**src/rtl/clock_reset_sequencer_pkg.sv**
```systemverilog
// Shared types and constants for the clock/reset sequencer: state encoding,
// status widths and a small helper for parameter range checks.
package clock_reset_sequencer_pkg;

    localparam int unsigned STATE_W    = 3;
    localparam int unsigned LOSS_CNT_W = 8;

    typedef enum logic [STATE_W-1:0] {
        ST_WAIT_LOCK = 3'd0,
        ST_FILTER    = 3'd1,
        ST_STABILIZE = 3'd2,
        ST_CORE_UP   = 3'd3,
        ST_RUN       = 3'd4,
        ST_LOST      = 3'd5
    } seq_state_e;

    localparam logic [LOSS_CNT_W-1:0] LOSS_CNT_MAX = '1;

    function automatic int unsigned max3(input int unsigned a,
                                         input int unsigned b,
                                         input int unsigned c);
        int unsigned m;
        m = (a > b) ? a : b;
        return (m > c) ? m : c;
    endfunction

endpackage

```
**src/rtl/clock_reset_sync_bit.sv**
```systemverilog
// Multi-flop synchronizer for a single asynchronous level, cleared by the
// synchronous active-low reset so downstream logic starts from a known 0.
module clock_reset_sync_bit #(
    parameter int unsigned SYNC_STAGES = 2
) (
    input  logic clk,
    input  logic rstnn,
    input  logic d,
    output logic q
);

    if (SYNC_STAGES < 2) begin : g_bad_stages
        $error("clock_reset_sync_bit: SYNC_STAGES must be at least 2");
    end

    logic [SYNC_STAGES-1:0] sync_q;
    logic [SYNC_STAGES-1:0] sync_d;

    always_comb begin
        sync_d = {sync_q[SYNC_STAGES-2:0], d};
    end

    always_ff @(posedge clk) begin
        if (!rstnn) begin
            sync_q <= '0;
        end else begin
            sync_q <= sync_d;
        end
    end

    assign q = sync_q[SYNC_STAGES-1];

endmodule

```
**src/rtl/clock_reset_sequencer.sv**
```systemverilog
// Sequences core and peripheral resets from a filtered PLL lock flag and
// re-asserts both whenever lock is lost, counting losses seen while running.
module clock_reset_sequencer
    import clock_reset_sequencer_pkg::*;
#(
    parameter int unsigned SYNC_STAGES   = 2,
    parameter int unsigned LOCK_FILTER   = 8,
    parameter int unsigned STABLE_CYCLES = 1024,
    parameter int unsigned PERIPH_DELAY  = 16,
    parameter int unsigned CNT_WIDTH     = 16
) (
    input  logic                  clk,
    input  logic                  rstnn,
    input  logic                  pll_locked,
    output logic                  rstnn_core,
    output logic                  rstnn_periph,
    output logic                  seq_ready,
    output logic [STATE_W-1:0]    seq_state,
    output logic [LOSS_CNT_W-1:0] lock_loss_count
);

    if (SYNC_STAGES < 2 || LOCK_FILTER == 0 || STABLE_CYCLES == 0 ||
        PERIPH_DELAY == 0 || CNT_WIDTH == 0) begin : g_bad_param
        $error("clock_reset_sequencer: invalid parameter set");
    end

    // Every load value is (cycles - 1), so the counter must hold the largest of those.
    if (((max3(LOCK_FILTER, STABLE_CYCLES, PERIPH_DELAY) - 1) >> CNT_WIDTH) != 0)
    begin : g_bad_width
        $error("clock_reset_sequencer: CNT_WIDTH too small for programmed delays");
    end

    localparam logic [CNT_WIDTH-1:0] CNT_FILTER = CNT_WIDTH'(LOCK_FILTER - 1);
    localparam logic [CNT_WIDTH-1:0] CNT_STABLE = CNT_WIDTH'(STABLE_CYCLES - 1);
    localparam logic [CNT_WIDTH-1:0] CNT_PERIPH = CNT_WIDTH'(PERIPH_DELAY - 1);
    localparam logic [CNT_WIDTH-1:0] CNT_ONE    = CNT_WIDTH'(1);

    logic lk_s;

    seq_state_e            state_q, state_d;
    logic [CNT_WIDTH-1:0]  cnt_q, cnt_d;
    logic [LOSS_CNT_W-1:0] loss_cnt_q, loss_cnt_d;
    logic                  rstnn_core_q, rstnn_core_d;
    logic                  rstnn_periph_q, rstnn_periph_d;
    logic                  seq_ready_q, seq_ready_d;

    clock_reset_sync_bit #(
        .SYNC_STAGES(SYNC_STAGES)
    ) u_lock_sync (
        .clk   (clk),
        .rstnn (rstnn),
        .d     (pll_locked),
        .q     (lk_s)
    );

    always_comb begin
        state_d    = state_q;
        cnt_d      = cnt_q;
        loss_cnt_d = loss_cnt_q;

        unique case (state_q)
            ST_WAIT_LOCK: begin
                cnt_d = CNT_FILTER;
                if (lk_s) begin
                    state_d = ST_FILTER;
                end
            end
            ST_FILTER: begin
                if (!lk_s) begin
                    state_d = ST_WAIT_LOCK;
                    cnt_d   = CNT_FILTER;
                end else if (cnt_q == '0) begin
                    state_d = ST_STABILIZE;
                    cnt_d   = CNT_STABLE;
                end else begin
                    cnt_d = cnt_q - CNT_ONE;
                end
            end
            ST_STABILIZE: begin
                if (!lk_s) begin
                    state_d = ST_WAIT_LOCK;
                    cnt_d   = CNT_FILTER;
                end else if (cnt_q == '0) begin
                    state_d = ST_CORE_UP;
                    cnt_d   = CNT_PERIPH;
                end else begin
                    cnt_d = cnt_q - CNT_ONE;
                end
            end
            ST_CORE_UP: begin
                if (!lk_s) begin
                    state_d = ST_LOST;
                end else if (cnt_q == '0) begin
                    state_d = ST_RUN;
                end else begin
                    cnt_d = cnt_q - CNT_ONE;
                end
            end
            ST_RUN: begin
                if (!lk_s) begin
                    state_d = ST_LOST;
                    if (loss_cnt_q != LOSS_CNT_MAX) begin
                        loss_cnt_d = loss_cnt_q + LOSS_CNT_W'(1);
                    end
                end
            end
            ST_LOST: begin
                state_d = ST_WAIT_LOCK;
                cnt_d   = CNT_FILTER;
            end
            default: begin
                state_d = ST_WAIT_LOCK;
                cnt_d   = CNT_FILTER;
            end
        endcase

        // Outputs follow the next state so they change on the same edge as the state.
        rstnn_core_d   = (state_d == ST_CORE_UP) || (state_d == ST_RUN);
        rstnn_periph_d = (state_d == ST_RUN);
        seq_ready_d    = (state_d == ST_RUN);
    end

    always_ff @(posedge clk) begin
        if (!rstnn) begin
            state_q        <= ST_WAIT_LOCK;
            cnt_q          <= CNT_FILTER;
            loss_cnt_q     <= '0;
            rstnn_core_q   <= 1'b0;
            rstnn_periph_q <= 1'b0;
            seq_ready_q    <= 1'b0;
        end else begin
            state_q        <= state_d;
            cnt_q          <= cnt_d;
            loss_cnt_q     <= loss_cnt_d;
            rstnn_core_q   <= rstnn_core_d;
            rstnn_periph_q <= rstnn_periph_d;
            seq_ready_q    <= seq_ready_d;
        end
    end

    assign rstnn_core      = rstnn_core_q;
    assign rstnn_periph    = rstnn_periph_q;
    assign seq_ready       = seq_ready_q;
    assign seq_state       = state_q;
    assign lock_loss_count = loss_cnt_q;

endmodule

```
**config.mk**
```make
export PLATFORM = asap7
export DESIGN_NAME = clock_reset_sequencer
export DESIGN_NICKNAME = d
export VERILOG_FILES = /design/src/rtl/clock_reset_sequencer_pkg.sv /design/src/rtl/clock_reset_sync_bit.sv /design/src/rtl/clock_reset_sequencer.sv
export SDC_FILE = /design/constraint.sdc
export NUM_CORES = 1
export LEC_CHECK = 0
export ABC_AREA = 1
export BUFFER_PORTS_ARGS = -buffer_cell BUFx2_ASAP7_75t_R
export CORE_ASPECT_RATIO = 1.4
export CORE_MARGIN = 1.2
export CORE_UTILIZATION = 53
export CORNER = TC
export CTS_BUF_LIST = BUFx4_ASAP7_75t_R BUFx8_ASAP7_75t_R BUFx16f_ASAP7_75t_R
export CTS_CLUSTER_SIZE = 40
export DETAILED_ROUTE_END_ITERATION = 10
export GPL_ROUTABILITY_DRIVEN = 0
export PLACE_DENSITY_LB_ADDON = 0.12
export RECOVER_POWER = 25
export SLEW_MARGIN = 25
export SYNTH_ARGS = -nofsm -noshare
export SYNTH_HDL_FRONTEND = slang
export SYNTH_SLANG_ARGS = --single-unit
```
**constraint.sdc**
```tcl
# times in ps, capacitances in fF
create_clock -name clk -period 275 [get_ports clk]
set_input_delay 13.75 -clock clk [delete_from_list [all_inputs] [get_ports clk]]
set_output_delay 13.75 -clock clk [all_outputs]
set_load 5 [all_outputs]
```
Word level (Yosys, flattened, before mapping) --
Index checks and enable logic that the tools add are counted.
Word-level totals: flip-flop bits (word level) 31, bits of input ports 3, output and inout port bits 14, word-level logic and storage cells 40
Cells by class: $add $sub $neg 2, eq/ne operators 9, muxes and demuxes 16, bitwise logic cells 2, reduce and logical (&&, ||, !) cells 5
Operators with widths (count):
- $mux 16 | 6
- $pmux 16 s4 | 1
- $mux 3 | 8
- $logic_not 16->1 | 1
- $sub 16x1->16 const B | 1
- $pmux 3 s5 | 1
- $eq 3x2->1 const B | 3
- $add 8x1->8 const B | 1
- $ne 8x8->1 const B | 1
- $eq 3x3->1 const B | 2
- $reduce_and 3->1 | 2
- $eq 3x1->1 const B | 1
- $logic_not 3->1 | 1
- $ne 2x1->1 const B | 1
- $ne 2x2->1 const B | 1
- $not 1->1 | 2
- $logic_or 1x1->1 | 1

Logic depth before layout (Yosys ltp) --
Gate-level depths: netlist of the first run.
depth in word-level cells 6, gate-level depth with buffers 9

Hierarchy --
From an unflattened synthesis of the first run, not the netlist that was laid out.
Unflattened totals: cells, all modules 204, area total of the unflattened synthesis 25.777 sq um
Modules (own cells, without submodules):
- clock_reset_sequencer | times used 1, cells each 198, area each 24.801 sq um, seq. area each 8.456 sq um
- clock_reset_sync_bit | times used 1, cells each 6, area each 0.977 sq um, seq. area each 0.583 sq um

Worst setup path before layout of the first run --
No wires, ideal clock.
path type reg2reg, start point register cnt_q[0], end point register cnt_q[5], data arrival time 267.1 ps, data required time 255.6 ps, path slack -11.5 ps, stages on the path, launching flop included 10, buffers on the path 1, path through DFFHQNx1 NAND2x2 NOR2x2 NAND2x2 OAI21x1 AOI21x1 BUFx6f NAND2x2 XOR2x2 NOR2x2
On the way: longest elaborated chain between the ends 4, elaborated cells on any way between the ends 11
RTL lines:
- from (decl) | line clock_reset_sequencer.sv:41 | logic [CNT_WIDTH-1:0] cnt_q, cnt_d;
- from (signal assigned) | line clock_reset_sequencer.sv:133 | cnt_q <= cnt_d;
- $sub 16x1->16 / $logic_not 16->1 (equally long branches)
- $mux 16, on equally long branches | line clock_reset_sequencer.sv:93, clock_reset_sequencer.sv:72, clock_reset_sequencer.sv:83
- $mux 16, on equally long branches | line clock_reset_sequencer.sv:91, clock_reset_sequencer.sv:69, clock_reset_sequencer.sv:80
- $pmux 16 s4 | line clock_reset_sequencer.sv:61 | unique case (state_q)
Several ways; a longest one is shown, not always the timed one. The select of a mux whose other input is x is not followed. A chain may end at the register's enable or synchronous reset.

Worst setup path in the final report of the first run --
start point register cnt_q[1], end point register cnt_q[15]
The elaborated chain is that of the path after synthesis.

==> metrics.csv, run 1 <==
stage;metric;value;unit
outcome;status;finished clean;
clock_network;CTS tree;done;
sta;clk_skew;2.76;ps
placed_design;Post-DP Area;29.8;um^2
clock_network;Clock Sinks;31;
global_route;total gr overflow;0;
clock_network;Root Driver;BUFx4;
power_and_ir_drop;leakage power;33.5;nW
clock_network;H-tree levels;2;
sta;Final Slew Violations;0;
sta;final hold violations;0;
yosys;Syn Inst Count;207;
detailed_routing;Vias/cell;5.47;
placed_design;Place WS;2.59;ps
final_layout;share of layout cells above drive strength 1;37.6;%
sta;RSZ-0062 raised after global routing;true;
worst_setup_path;Crit. End Element;register;
power_and_ir_drop;Power, Total;0.233;mW
sta;fin crit share;96.9;%
worst_setup_path;CP arrival;308;ps
yosys;top cells by area, synth;DFFHQNx1, AOI21x1, NAND2x1;
final_layout;Nets;261;
yosys;#FFs+latches synth;31;
worst_setup_path;FF-to-FF Start;cnt_q[1]$_SDFFE_PN1P_;
yosys;syn_nets;210;
worst_setup_path;Worst R2R End;cnt_q[15]$_SDFFE_PN0P_;
flow_run;Max Cap Viol;0;
detailed_routing;wire length after detailed routing;412;um
sta;final setup violation count;0;
placed_design;DP Wirelength;347;um
die;Die H;10.6;um
final_layout;Layout area overhead;23.7;%
power_and_ir_drop;pwr dens;7340;nW/um^2
worst_hold_path;worst hold stages;3;
detailed_routing;DRT iter0 DRCs;11;
sta;setup ws final;8.42;ps
die;row count;29;
clock_network;CTS Buffer Depth;2;
detailed_routing;routed vias;1727;
die;Die ar.;87.9;um^2
final_layout;n_diodes;0;
sta;hold_ws;11.8;ps
yosys;count leader, synth;DFFHQNx1;
clock_network;clock latency at the later pin of the worst-skew pair;53;ps
placed_design;I/O Buffers;16;
yosys;Async SR Flop Fraction;0;%
sta;Fin Setup TNS;0;ps
die;Initial Util;56.1;%
worst_setup_path;CP required;316;ps
worst_setup_path;Reg2Reg Setup Slack;8;ps
yosys;ys flop type;DFFHQNx1;
yosys;area share of the largest cell type after synthesis;35.3;%
detailed_routing;DRT Pass-1 Iters;2;
sta;maximum achievable frequency;3750;MHz
worst_setup_path;reg2reg path depth;9;
final_layout;fillers;248;
final_layout;fin util;69.4;%
global_route;largest net degree at the start of global routing;11;
yosys;Distinct cells, synth;26;
yosys;synthesized area;25.6;um^2
global_route;Total Routing Usage GR;6.43;%
worst_hold_path;worst hold start;rstnn;
worst_hold_path;hold crit path type;primary input to register;
yosys;Post-synth top cells;DFFHQNx1, INVx1, NAND2x1;
power_and_ir_drop;Peak VDD IR;4.79;mV
global_route;first-pass GRT wire length;726;um
clock_network;TritonCTS buffer count;5;
final_layout;fin cells;316;
placed_design;placed cell count;297;
detailed_routing;drt wl/cell;1.30;um
final_layout;cell area after layout;31.7;um^2
global_route;vias in the first global route;1763;
yosys;largest area contributor in the synthesized netlist;DFFHQNx1;
sta;Rel. slew slack;76.9;%
detailed_routing;number of remaining DRC errors;0;
worst_setup_path;crit-path max FO;5;
die;area of the core;45.7;um^2
sta;Worst-Margin Slew;74.0;ps
yosys;Seq/Total Area, Yosys;35.3;%
clock_network;Worst-path clk slew;20;ps
worst_hold_path;Hold Path Sink;lock_loss_count[7]$_SDFFE_PN0P_;
sta;minimum clock period;267;ps
die;Die W;8.27;um
yosys;syn_area_per_cell;0.124;um^2
detailed_routing;antenna-violating nets left;0;
worst_setup_path;WS Path Type;register to register;
worst_setup_path;Critical Path Start Type;register;
yosys;Synth warnings;1;
die;IO Pins;17;
==> critical path, cell delays in order, from the launching register on <==
cell	delay, ps
DFFHQNx1	65
NAND2x2	24
NOR2x2	16
NAND2x2	18
OAI21x1	16
AOI21x1	33
BUFx3	34
NAND3x2	14
AND2x4	22
NOR2x2	9
==> routing by layer <==
metal | wire length, um | part of all wire [%] | track usage [%]
M7 | 0 | 0 | 0
M6 | 0 | 0 | 0
M5 | 8 | 1.9 | 1.84
M4 | 22 | 5.3 | 2.70
M3 | 238 | 58 | 14.9
M2 | 143 | 35 | 11.4
==> area by class of cell <==
class / count / area (um^2) / share of cell area (%)
inverter: 30 / 1.33 / 4.19
sequential: 31 / 9.04 / 28.5
tap: 58 / 1.69 / 5.34
multi-input combinational: 141 / 14.7 / 46.5
clock buffer: 6 / 0.685 / 2.16
timing repair buffer: 49 / 4.16 / 13.1
clock inverter: 1 / 0.0583 / 0.184
==> repair_timing <==
item,CTS,global route
setup buffers,0,8
endpoints found under the hold margin,3,0
setup endpoints to repair,0,9
hold buffers,4,0
gates resized for setup,0,2
==> logic make-up (layout without fill, tap and decap cells) <==
logic type	count (synthesis)	in the layout	synth area share, %
simple gates	87	87	33.8
compound gates	51	51	21.8
buf+inv	35	86	7.18
flops	31	31	35.3
xor+xnor	3	3	1.88
==> registers in the layout (all words and copies together), names as in the netlist <==
| signal | flops |
|---|---|
| cnt_q | 16 |
| lock_loss_count | 8 |
| seq_ready | 1 |
| seq_state | 3 |
| u_lock_sync.sync_q | 2 |
| rstnn_core | 1 |
==> where the power goes <==
group	total [mW]	switching, mW	internal, mW
Combinational	0.00956	0.00548	0.00405
Clock	0.0892	0.0434	0.0458
Sequential	0.134	0.000429	0.133
==> cells in the final DEF, fill, tap and decap left out <==
cell and n:
BUFx6f 3, NOR2x1 18, OAI21x1 7, AND3x1 6
DFFHQNx1 31, OR2x4 3, NOR2x2 5, NAND2x2 4
AND2x2 13, NAND3x2 1, AOI211x1 1, OR3x2 2
INVx1 29, OR2x2 1, BUFx3 25, OR3x1 2
NAND3x1 2, OA21x2 4, BUFx2 21, INVx2 2
AOI21x1 24, BUFx8 1, AO21x1 12, BUFx4 5
AO21x2 1, NAND2x1 29, XOR2x2 3, AND2x4 1
OA211x2 2
==> worst max path at each step <==
stage | from | to | slack [ps] | cells past startpoint
global placement | cnt_q[11]$_SDFFE_PN0P_ | cnt_q[1]$_SDFFE_PN1P_ | 10 | 9
detailed placement | cnt_q[10]$_SDFFE_PN0P_ | cnt_q[15]$_SDFFE_PN0P_ | 3 | 9
floorplan | cnt_q[0]$_SDFFE_PN1P_ | cnt_q[5]$_SDFFE_PN0P_ | -7 | 9
global route | cnt_q[1]$_SDFFE_PN1P_ | cnt_q[15]$_SDFFE_PN0P_ | -1 | 9
CTS | cnt_q[10]$_SDFFE_PN0P_ | cnt_q[0]$_SDFFE_PN1P_ | 2 | 8
finish | cnt_q[1]$_SDFFE_PN1P_ | cnt_q[15]$_SDFFE_PN0P_ | 8 | 9
Power figures use the tool's default switching activity.
==> run 2: changes to the inputs <==
--- a/config.mk
+++ b/config.mk
@@ -7,8 +7,7 @@
 export LEC_CHECK = 0
 export ABC_AREA = 1
 export BUFFER_PORTS_ARGS = -buffer_cell BUFx2_ASAP7_75t_R
-export CORE_ASPECT_RATIO = 1.4
-export CORE_MARGIN = 1.2
+export CORE_ASPECT_RATIO = 0.5
 export CORE_UTILIZATION = 53
 export CORNER = TC
 export CTS_BUF_LIST = BUFx4_ASAP7_75t_R BUFx8_ASAP7_75t_R BUFx16f_ASAP7_75t_R
==> run 2 against run 1 <==
Combinational power shrank 6.9%. Global-route usage down 0.11 points. Non-clock buffer count down 4. Sequential power barely moved. Clock-buffer cell count stayed put. Final area fell by 3.4%. Via count down 1.6%. Utilization decreased by 1.1 points. First-iteration DRC count grew 130%. Die area shrank 6.9%. Worst hold slack improved by 0.50 ps. Flip-flop and latch count did not move. Largest cell class unchanged. Largest power group unchanged.
==> metrics.csv, run 2 (same netlist as run 1, synthesis figures left out) <==
stage;metric;value;unit;change
final_layout;commonest non-fill, non-tap cells in the layout;DFFHQNx1, INVx1, NAND2x1;;
global_route;GRT busiest layer;M2;;
die;Die ar.;81.8;um^2;-6.9%
clock_network;TritonCTS buffer count;5;;unchanged
sta;clk_skew;2.74;ps;-0.0206 ps
placed_design;Place WS;3.21;ps;+0.621 ps
global_route;Total Routing Usage GR;6.31;%;-0.11 points
detailed_routing;DRT Pass-1 Iters;2;;unchanged
die;row count;17;;-41%
worst_setup_path;crit-path max FO;10;;+5
detailed_routing;wire length after detailed routing;396;um;-3.9%
flow_run;Max Cap Viol;0;;unchanged
global_route;largest net degree at the start of global routing;14;;+3
die;area of the core;44.9;um^2;-1.8%
final_layout;fillers;267;;+7.7%
placed_design;DP Wirelength;308;um;-11%
final_layout;Top reg by flops;cnt_q;;
final_layout;share of layout cells above drive strength 1;36.6;%;-0.98 points
worst_setup_path;CP required;324;ps;+7 ps
sta;maximum achievable frequency;3770;MHz;+0.59%
worst_setup_path;CP arrival;314;ps;+6 ps
placed_design;placed cell count;269;;-9.4%
final_layout;Largest register FFs;16;;unchanged
final_layout;fin cells;288;;-8.9%
clock_network;Clock Sinks;31;;unchanged
die;Die W;11.8;um;+43%
global_route;M3 GRT Util;12.4;%;-2.5 points
outcome;status;finished clean;;
die;Initial Util;57.1;%;+1.0 points
sta;final setup violation count;0;;unchanged
sta;final hold violations;0;;unchanged
worst_setup_path;Critical Path Start Type;register;;
global_route;total gr overflow;0;;unchanged
worst_hold_path;worst hold start;rstnn;;
detailed_routing;drt wl/cell;1.38;um;+5.5%
global_route;vias in the first global route;1695;;-3.9%
sta;Rel. slew slack;74.3;%;-2.6 points
clock_network;Worst-path clk slew;20;ps;about the same
power_and_ir_drop;pwr dens;7600;nW/um^2;+3.4%
power_and_ir_drop;leakage power;32.7;nW;-2.3%
sta;setup ws final;9.99;ps;+1.57 ps
sta;fin crit share;96.4;%;-0.57 points
worst_setup_path;FF-to-FF Start;cnt_q[11]$_SDFFE_PN0P_;;
placed_design;I/O Buffers;16;;unchanged
detailed_routing;number of remaining DRC errors;0;;unchanged
global_route;first-pass GRT wire length;686;um;-5.5%
worst_hold_path;hold crit path type;primary input to register;;
die;IO Pins;17;;unchanged
detailed_routing;routed vias;1699;;-1.6%
power_and_ir_drop;Power, Total;0.233;mW;about the same
final_layout;commonest non-fill, non-tap cell in the layout;DFFHQNx1;;
sta;RSZ-0062 raised after global routing;true;;
clock_network;CTS Buffer Depth;2;;unchanged
detailed_routing;antenna-violating nets left;0;;unchanged
worst_setup_path;WS Path Type;register to register;;
global_route;M4 Use GR;3.49;%;+0.79 points
worst_setup_path;crit path launch;cnt_q[11]$_SDFFE_PN0P_;;
detailed_routing;DRT iter0 DRCs;25;;+14
sta;Fin Setup TNS;0;ps;unchanged
clock_network;clock latency at the later pin of the worst-skew pair;53;ps;about the same
detailed_routing;Vias/cell;5.90;;+7.9%
final_layout;n_diodes;0;;unchanged
clock_network;CTS tree;done;;
worst_setup_path;Crit. End Element;register;;
final_layout;Nets;257;;-1.5%
die;Die H;6.92;um;-35%
power_and_ir_drop;Peak VDD IR;2.90;mV;-39%
final_layout;fin util;68.2;%;-1.1 points
global_route;M2 usage;13.7;%;+2.4 points
clock_network;H-tree levels;2;;unchanged
final_layout;Layout area overhead;19.6;%;
clock_network;Root Driver;BUFx4;;
sta;Final Slew Violations;0;;unchanged
sta;minimum clock period;265;ps;-1.57 ps
sta;Worst-Margin Slew;82.3;ps;+8.36 ps
==> run 2: what timing repair did <==
action                                  4_1_cts  5_1_grt
resized for setup                             0        1
hold buffers                                  4        0
hold endpoints to repair                      3        0
endpoints found under the setup margin        0        9
setup buffers                                 0        8
==> run 2: layout make-up <==
class | count | area (um^2) | area share, %
inverter | 30 | 1.33 | 4.33
multi-input combinational | 141 | 14.7 | 48.1
clock inverter | 1 | 0.0583 | 0.190
sequential | 31 | 9.04 | 29.5
timing repair buffer | 45 | 3.79 | 12.4
tap | 34 | 0.991 | 3.24
clock buffer | 6 | 0.685 | 2.24
==> run 2: routing by layer <==
| layer | share of wire (%) | wire length [um] |
|---|---|---|
| M7 | 0 | 0 |
| M6 | 0 | 0 |
| M5 | 1.5 | 6 |
| M4 | 7.1 | 28 |
| M3 | 48 | 191 |
| M2 | 43 | 170 |
==> run 2: power by group <==
part	internal (mW)	switching, mW	total, mW
sequential	0.133	0.000471	0.134
combinational	0.00363	0.00525	0.00890
clock	0.0459	0.0440	0.0898
total	0.183	0.0497	0.233
==> run 2: worst max-delay path, stage by stage (launching register included) <==
cell      delay [ps]
DFFHQNx1          63
NAND2x2           22
NOR2x1            18
NAND2x1           21
OAI21x1           19
AOI21x1           23
BUFx6f            28
BUFx3             21
AOI21x1            9
OR3x2             34
==> run 2: path summary, 6_finish.rpt <==
kind | end | slack [ps] | cells after the start
worst max-delay path | cnt_q[2]$_SDFFE_PN1P_ | 10 | 9
worst min-delay path | lock_loss_count[7]$_SDFFE_PN0P_ | 12 | 3
worst max register to register | cnt_q[2]$_SDFFE_PN1P_ | 10 | 9
worst min register to register | u_lock_sync.sync_q[1]$_SDFF_PN0_ | 49 | 1
==> run 2: metrics by stage <==
step	instance area [um^2]	hold WS, ps
floorplan	25.6	19.8
global placement	28.8	36.4
detailed placement	28.8	36.4
CTS	29.8	12.0
global route	30.6	12.0
finish	30.6	12.3
==> run 3: changes to the inputs <==
--- a/config.mk
+++ b/config.mk
@@ -5,15 +5,16 @@
 export SDC_FILE = /design/constraint.sdc
 export NUM_CORES = 1
 export LEC_CHECK = 0
-export ABC_AREA = 1
+export ABC_AREA = 0
 export BUFFER_PORTS_ARGS = -buffer_cell BUFx2_ASAP7_75t_R
 export CORE_ASPECT_RATIO = 0.5
-export CORE_UTILIZATION = 53
+export CORE_UTILIZATION = 54
 export CORNER = TC
 export CTS_BUF_LIST = BUFx4_ASAP7_75t_R BUFx8_ASAP7_75t_R BUFx16f_ASAP7_75t_R
 export CTS_CLUSTER_SIZE = 40
 export DETAILED_ROUTE_END_ITERATION = 10
 export GPL_ROUTABILITY_DRIVEN = 0
+export GPL_TIMING_DRIVEN = 0
 export PLACE_DENSITY_LB_ADDON = 0.12
 export RECOVER_POWER = 25
 export SLEW_MARGIN = 25
==> run 3 against run 2 <==
Largest power group unchanged. Total power rose by 1.7%. Via count grew 19%. Clock skew grew 0.65 ps. Clock power grew 5.8%. Non-clock buffer count unchanged. Final cell count shrank 2.4%. Synthesized area grew 2.3%.
==> metrics.csv, run 3 <==
stage;metric;value;unit;change
worst_setup_path;Largest stage delay, worst path;53;ps;-9 ps
yosys;largest area contributor in the synthesized netlist;DFFHQNx1;;
yosys;Synth warnings;1;;unchanged
worst_setup_path;CP Cell Sequence;BUFx4f > AND2x4 > AO22x2 > AOI21x1 > BUFx6f > AND3x1 > OA21x2;;
yosys;Post-synth top cells;DFFHQNx1, INVx1, AND3x1;;
worst_setup_path;Slowest cell on crit path;DFFHQNx1;;
power_and_ir_drop;Power, Total;0.237;mW;+1.7%
clock_network;Root Driver;BUFx4;;
placed_design;I/O Buffers;16;;unchanged
die;Die W;11.8;um;+0.16%
final_layout;Layout area overhead;18.5;%;
global_route;largest net degree at the start of global routing;11;;-3
die;IO Pins;17;;unchanged
sta;Worst-Margin Slew;85.3;ps;+2.94 ps
worst_setup_path;crit-path max FO;10;;unchanged
detailed_routing;DRT iter0 DRCs;31;;+24%
sta;Final Slew Violations;0;;unchanged
power_and_ir_drop;pwr dens;7620;nW/um^2;+0.32%
clock_network;clock latency at the later pin of the worst-skew pair;55;ps;+2 ps
final_layout;n_diodes;0;;unchanged
worst_setup_path;Reg2Reg Setup Slack;5;ps;-5 ps
detailed_routing;DRT M2 WL;199;um;+17%
clock_network;TritonCTS buffer count;5;;unchanged
detailed_routing;DRT Pass-1 Iters;4;;+2
detailed_routing;Vias/cell;7.19;;+22%
clock_network;CTS tree;done;;
clock_network;H-tree levels;2;;unchanged
clock_network;Worst-path clk slew;21;ps;about the same
yosys;synthesized area;26.2;um^2;+2.3%
sta;clk_skew;3.38;ps;+0.646 ps
detailed_routing;max layer used;M5;;
final_layout;share of layout cells above drive strength 1;40.5;%;+3.9 points
power_and_ir_drop;leakage power;33.5;nW;+2.6%
global_route;first-pass GRT wire length;800;um;+17%
final_layout;fin cells;281;;-2.4%
detailed_routing;routed vias;2020;;+19%
sta;final hold violations;0;;unchanged
yosys;Seq/Total Area, Yosys;34.5;%;-0.79 points
yosys;largest family of logic cells by synthesized area;simple AND/OR/NAND/NOR gates;;
yosys;fraction of the mapped netlist area in adder cells;0.501;%;+0.50 points
yosys;count leader, synth;DFFHQNx1;;
yosys;syn_nets;207;;-1.4%
placed_design;placed cell count;254;;-5.6%
worst_setup_path;Crit. End Element;register;;
sta;final setup violation count;0;;unchanged
sta;Fin Setup TNS;0;ps;unchanged
detailed_routing;number of remaining DRC errors;0;;unchanged
yosys;#FFs+latches synth;31;;unchanged
yosys;xor/xnor share of the synthesized area;3.67;%;+1.8 points
sta;maximum achievable frequency;3700;MHz;-2.0%
detailed_routing;DR WL M4;42;um;+50%
flow_run;Max Cap Viol;0;;unchanged
die;row count;17;;unchanged
final_layout;cell area after layout;31.0;um^2;+1.4%
final_layout;commonest non-fill, non-tap cell in the layout;DFFHQNx1;;
yosys;area share of the largest cell type after synthesis;34.5;%;-0.79 points
worst_setup_path;CP required;318;ps;-5 ps
placed_design;Post-DP Area;28.4;um^2;-1.2%
final_layout;commonest non-fill, non-tap cells in the layout;DFFHQNx1, INVx1, BUFx2;;
yosys;post-synthesis compound-gate area fraction;17.3;%;-4.6 points
yosys;Distinct cells, synth;37;;+42%
die;area of the core;44.9;um^2;unchanged
sta;fin crit share;98.3;%;+1.9 points
sta;setup ws final;4.63;ps;-5.36 ps
detailed_routing;wire length after detailed routing;485;um;+22%
die;Die H;6.92;um;+0.13%
outcome;status;finished clean;;
global_route;Total Routing Usage GR;7.59;%;+1.3 points
detailed_routing;M3 routed WL;230;um;+20%
power_and_ir_drop;Peak VDD IR;2.71;mV;-6.6%
sta;Rel. slew slack;73.4;%;-0.92 points
placed_design;DP Wirelength;324;um;+5.4%
clock_network;CTS Buffer Depth;2;;unchanged
yosys;Syn Inst Count;204;;-1.4%
die;Initial Util;58.4;%;+1.3 points
yosys;ys flop type;DFFHQNx1;;
die;Die ar.;82.0;um^2;+0.29%
yosys;Async SR Flop Fraction;0;%;unchanged
placed_design;Place WS;-20.9;ps;-24.2 ps
final_layout;fin util;69.2;%;+0.94 points
yosys;top cells by area, synth;DFFHQNx1, AND3x1, INVx1;;
clock_network;Clock Sinks;31;;unchanged
detailed_routing;drt wl/cell;1.73;um;+26%
detailed_routing;antenna-violating nets left;0;;unchanged
global_route;vias in the first global route;1825;;+7.7%
sta;hold_ws;10.5;ps;-1.75 ps
final_layout;Largest register FFs;16;;unchanged
sta;minimum clock period;270;ps;+5.36 ps
yosys;Simple-Gate Fraction of Synth Area;35.8;%;+2.0 points
worst_setup_path;Critical Path Start Type;register;;
worst_setup_path;CP arrival;314;ps;about the same
worst_setup_path;WS Path Type;register to register;;
worst_hold_path;hold crit path type;primary input to register;;
global_route;total gr overflow;0;;unchanged
final_layout;Top reg by flops;cnt_q;;
yosys;syn_area_per_cell;0.128;um^2;+3.8%
final_layout;Nets;249;;-3.1%
## run 3: final timing paths
kind	to	depth (start not counted)	startpoint
setup / recovery	cnt_q[5]$_SDFFE_PN0P_	7	seq_state[0]$_SDFF_PN0_
hold / removal	u_lock_sync.sync_q[0]$_SDFF_PN0_	4	pll_locked
setup reg to reg	cnt_q[5]$_SDFFE_PN0P_	7	seq_state[0]$_SDFF_PN0_
hold reg to reg	u_lock_sync.sync_q[1]$_SDFF_PN0_	1	u_lock_sync.sync_q[0]$_SDFF_PN0_
## run 3: power breakdown
part / internal [mW] / switching, mW
registers: 0.133 / 0.000193
logic: 0.00330 / 0.00481
clock network: 0.0473 / 0.0477
total: 0.184 / 0.0527
## run 3: final cells by class
class	instances	area (um^2)
Sequential cell	31	9.05
Fill cell	239	13.8
Tap cell	34	0.991
Timing Repair Buffer	35	2.78
Multi-Input combinational cell	136	15.2
Clock inverter	2	0.131
Inverter	27	1.21
Buffer	10	1.02
Clock buffer	6	0.685
## run 3: what timing repair did
item,in CTS,in global routing
hold buffers,3,0
gates resized for setup,3,3
pin swaps,3,4
setup buffers,14,2
cloned,0,0
hold endpoints to repair,2,0
endpoints found under the setup margin,14,10
## run 3: cells by family (layout without fill, tap and decap cells)
family | after synthesis | after routing
xor gates and xnor gates | 6 | 6
AOI/OAI and AO/OA | 38 | 38
adders and majority gates | 1 | 1
and+or+nand+nor | 91 | 91
DFF | 31 | 31
buffers and inverters | 37 | 80
## run 3: per-layer routing
| metal | GRT usage (%) | up-vias |
|---|---|---|
| M1 | - | 807 |
| M2 | 17.4 | 1086 |
| M3 | 14.2 | 109 |
| M4 | 3.24 | 18 |
| M5 | 2.43 | 0 |
| M6 | 0 | 0 |
| M7 | 0 | - |
## run 3: critical path: cells and delay by family (launching register included)
kind	cells	cell delay, ps
simple gates	2	56
buf+inv	2	59
flops	1	53
compound gates	3	87
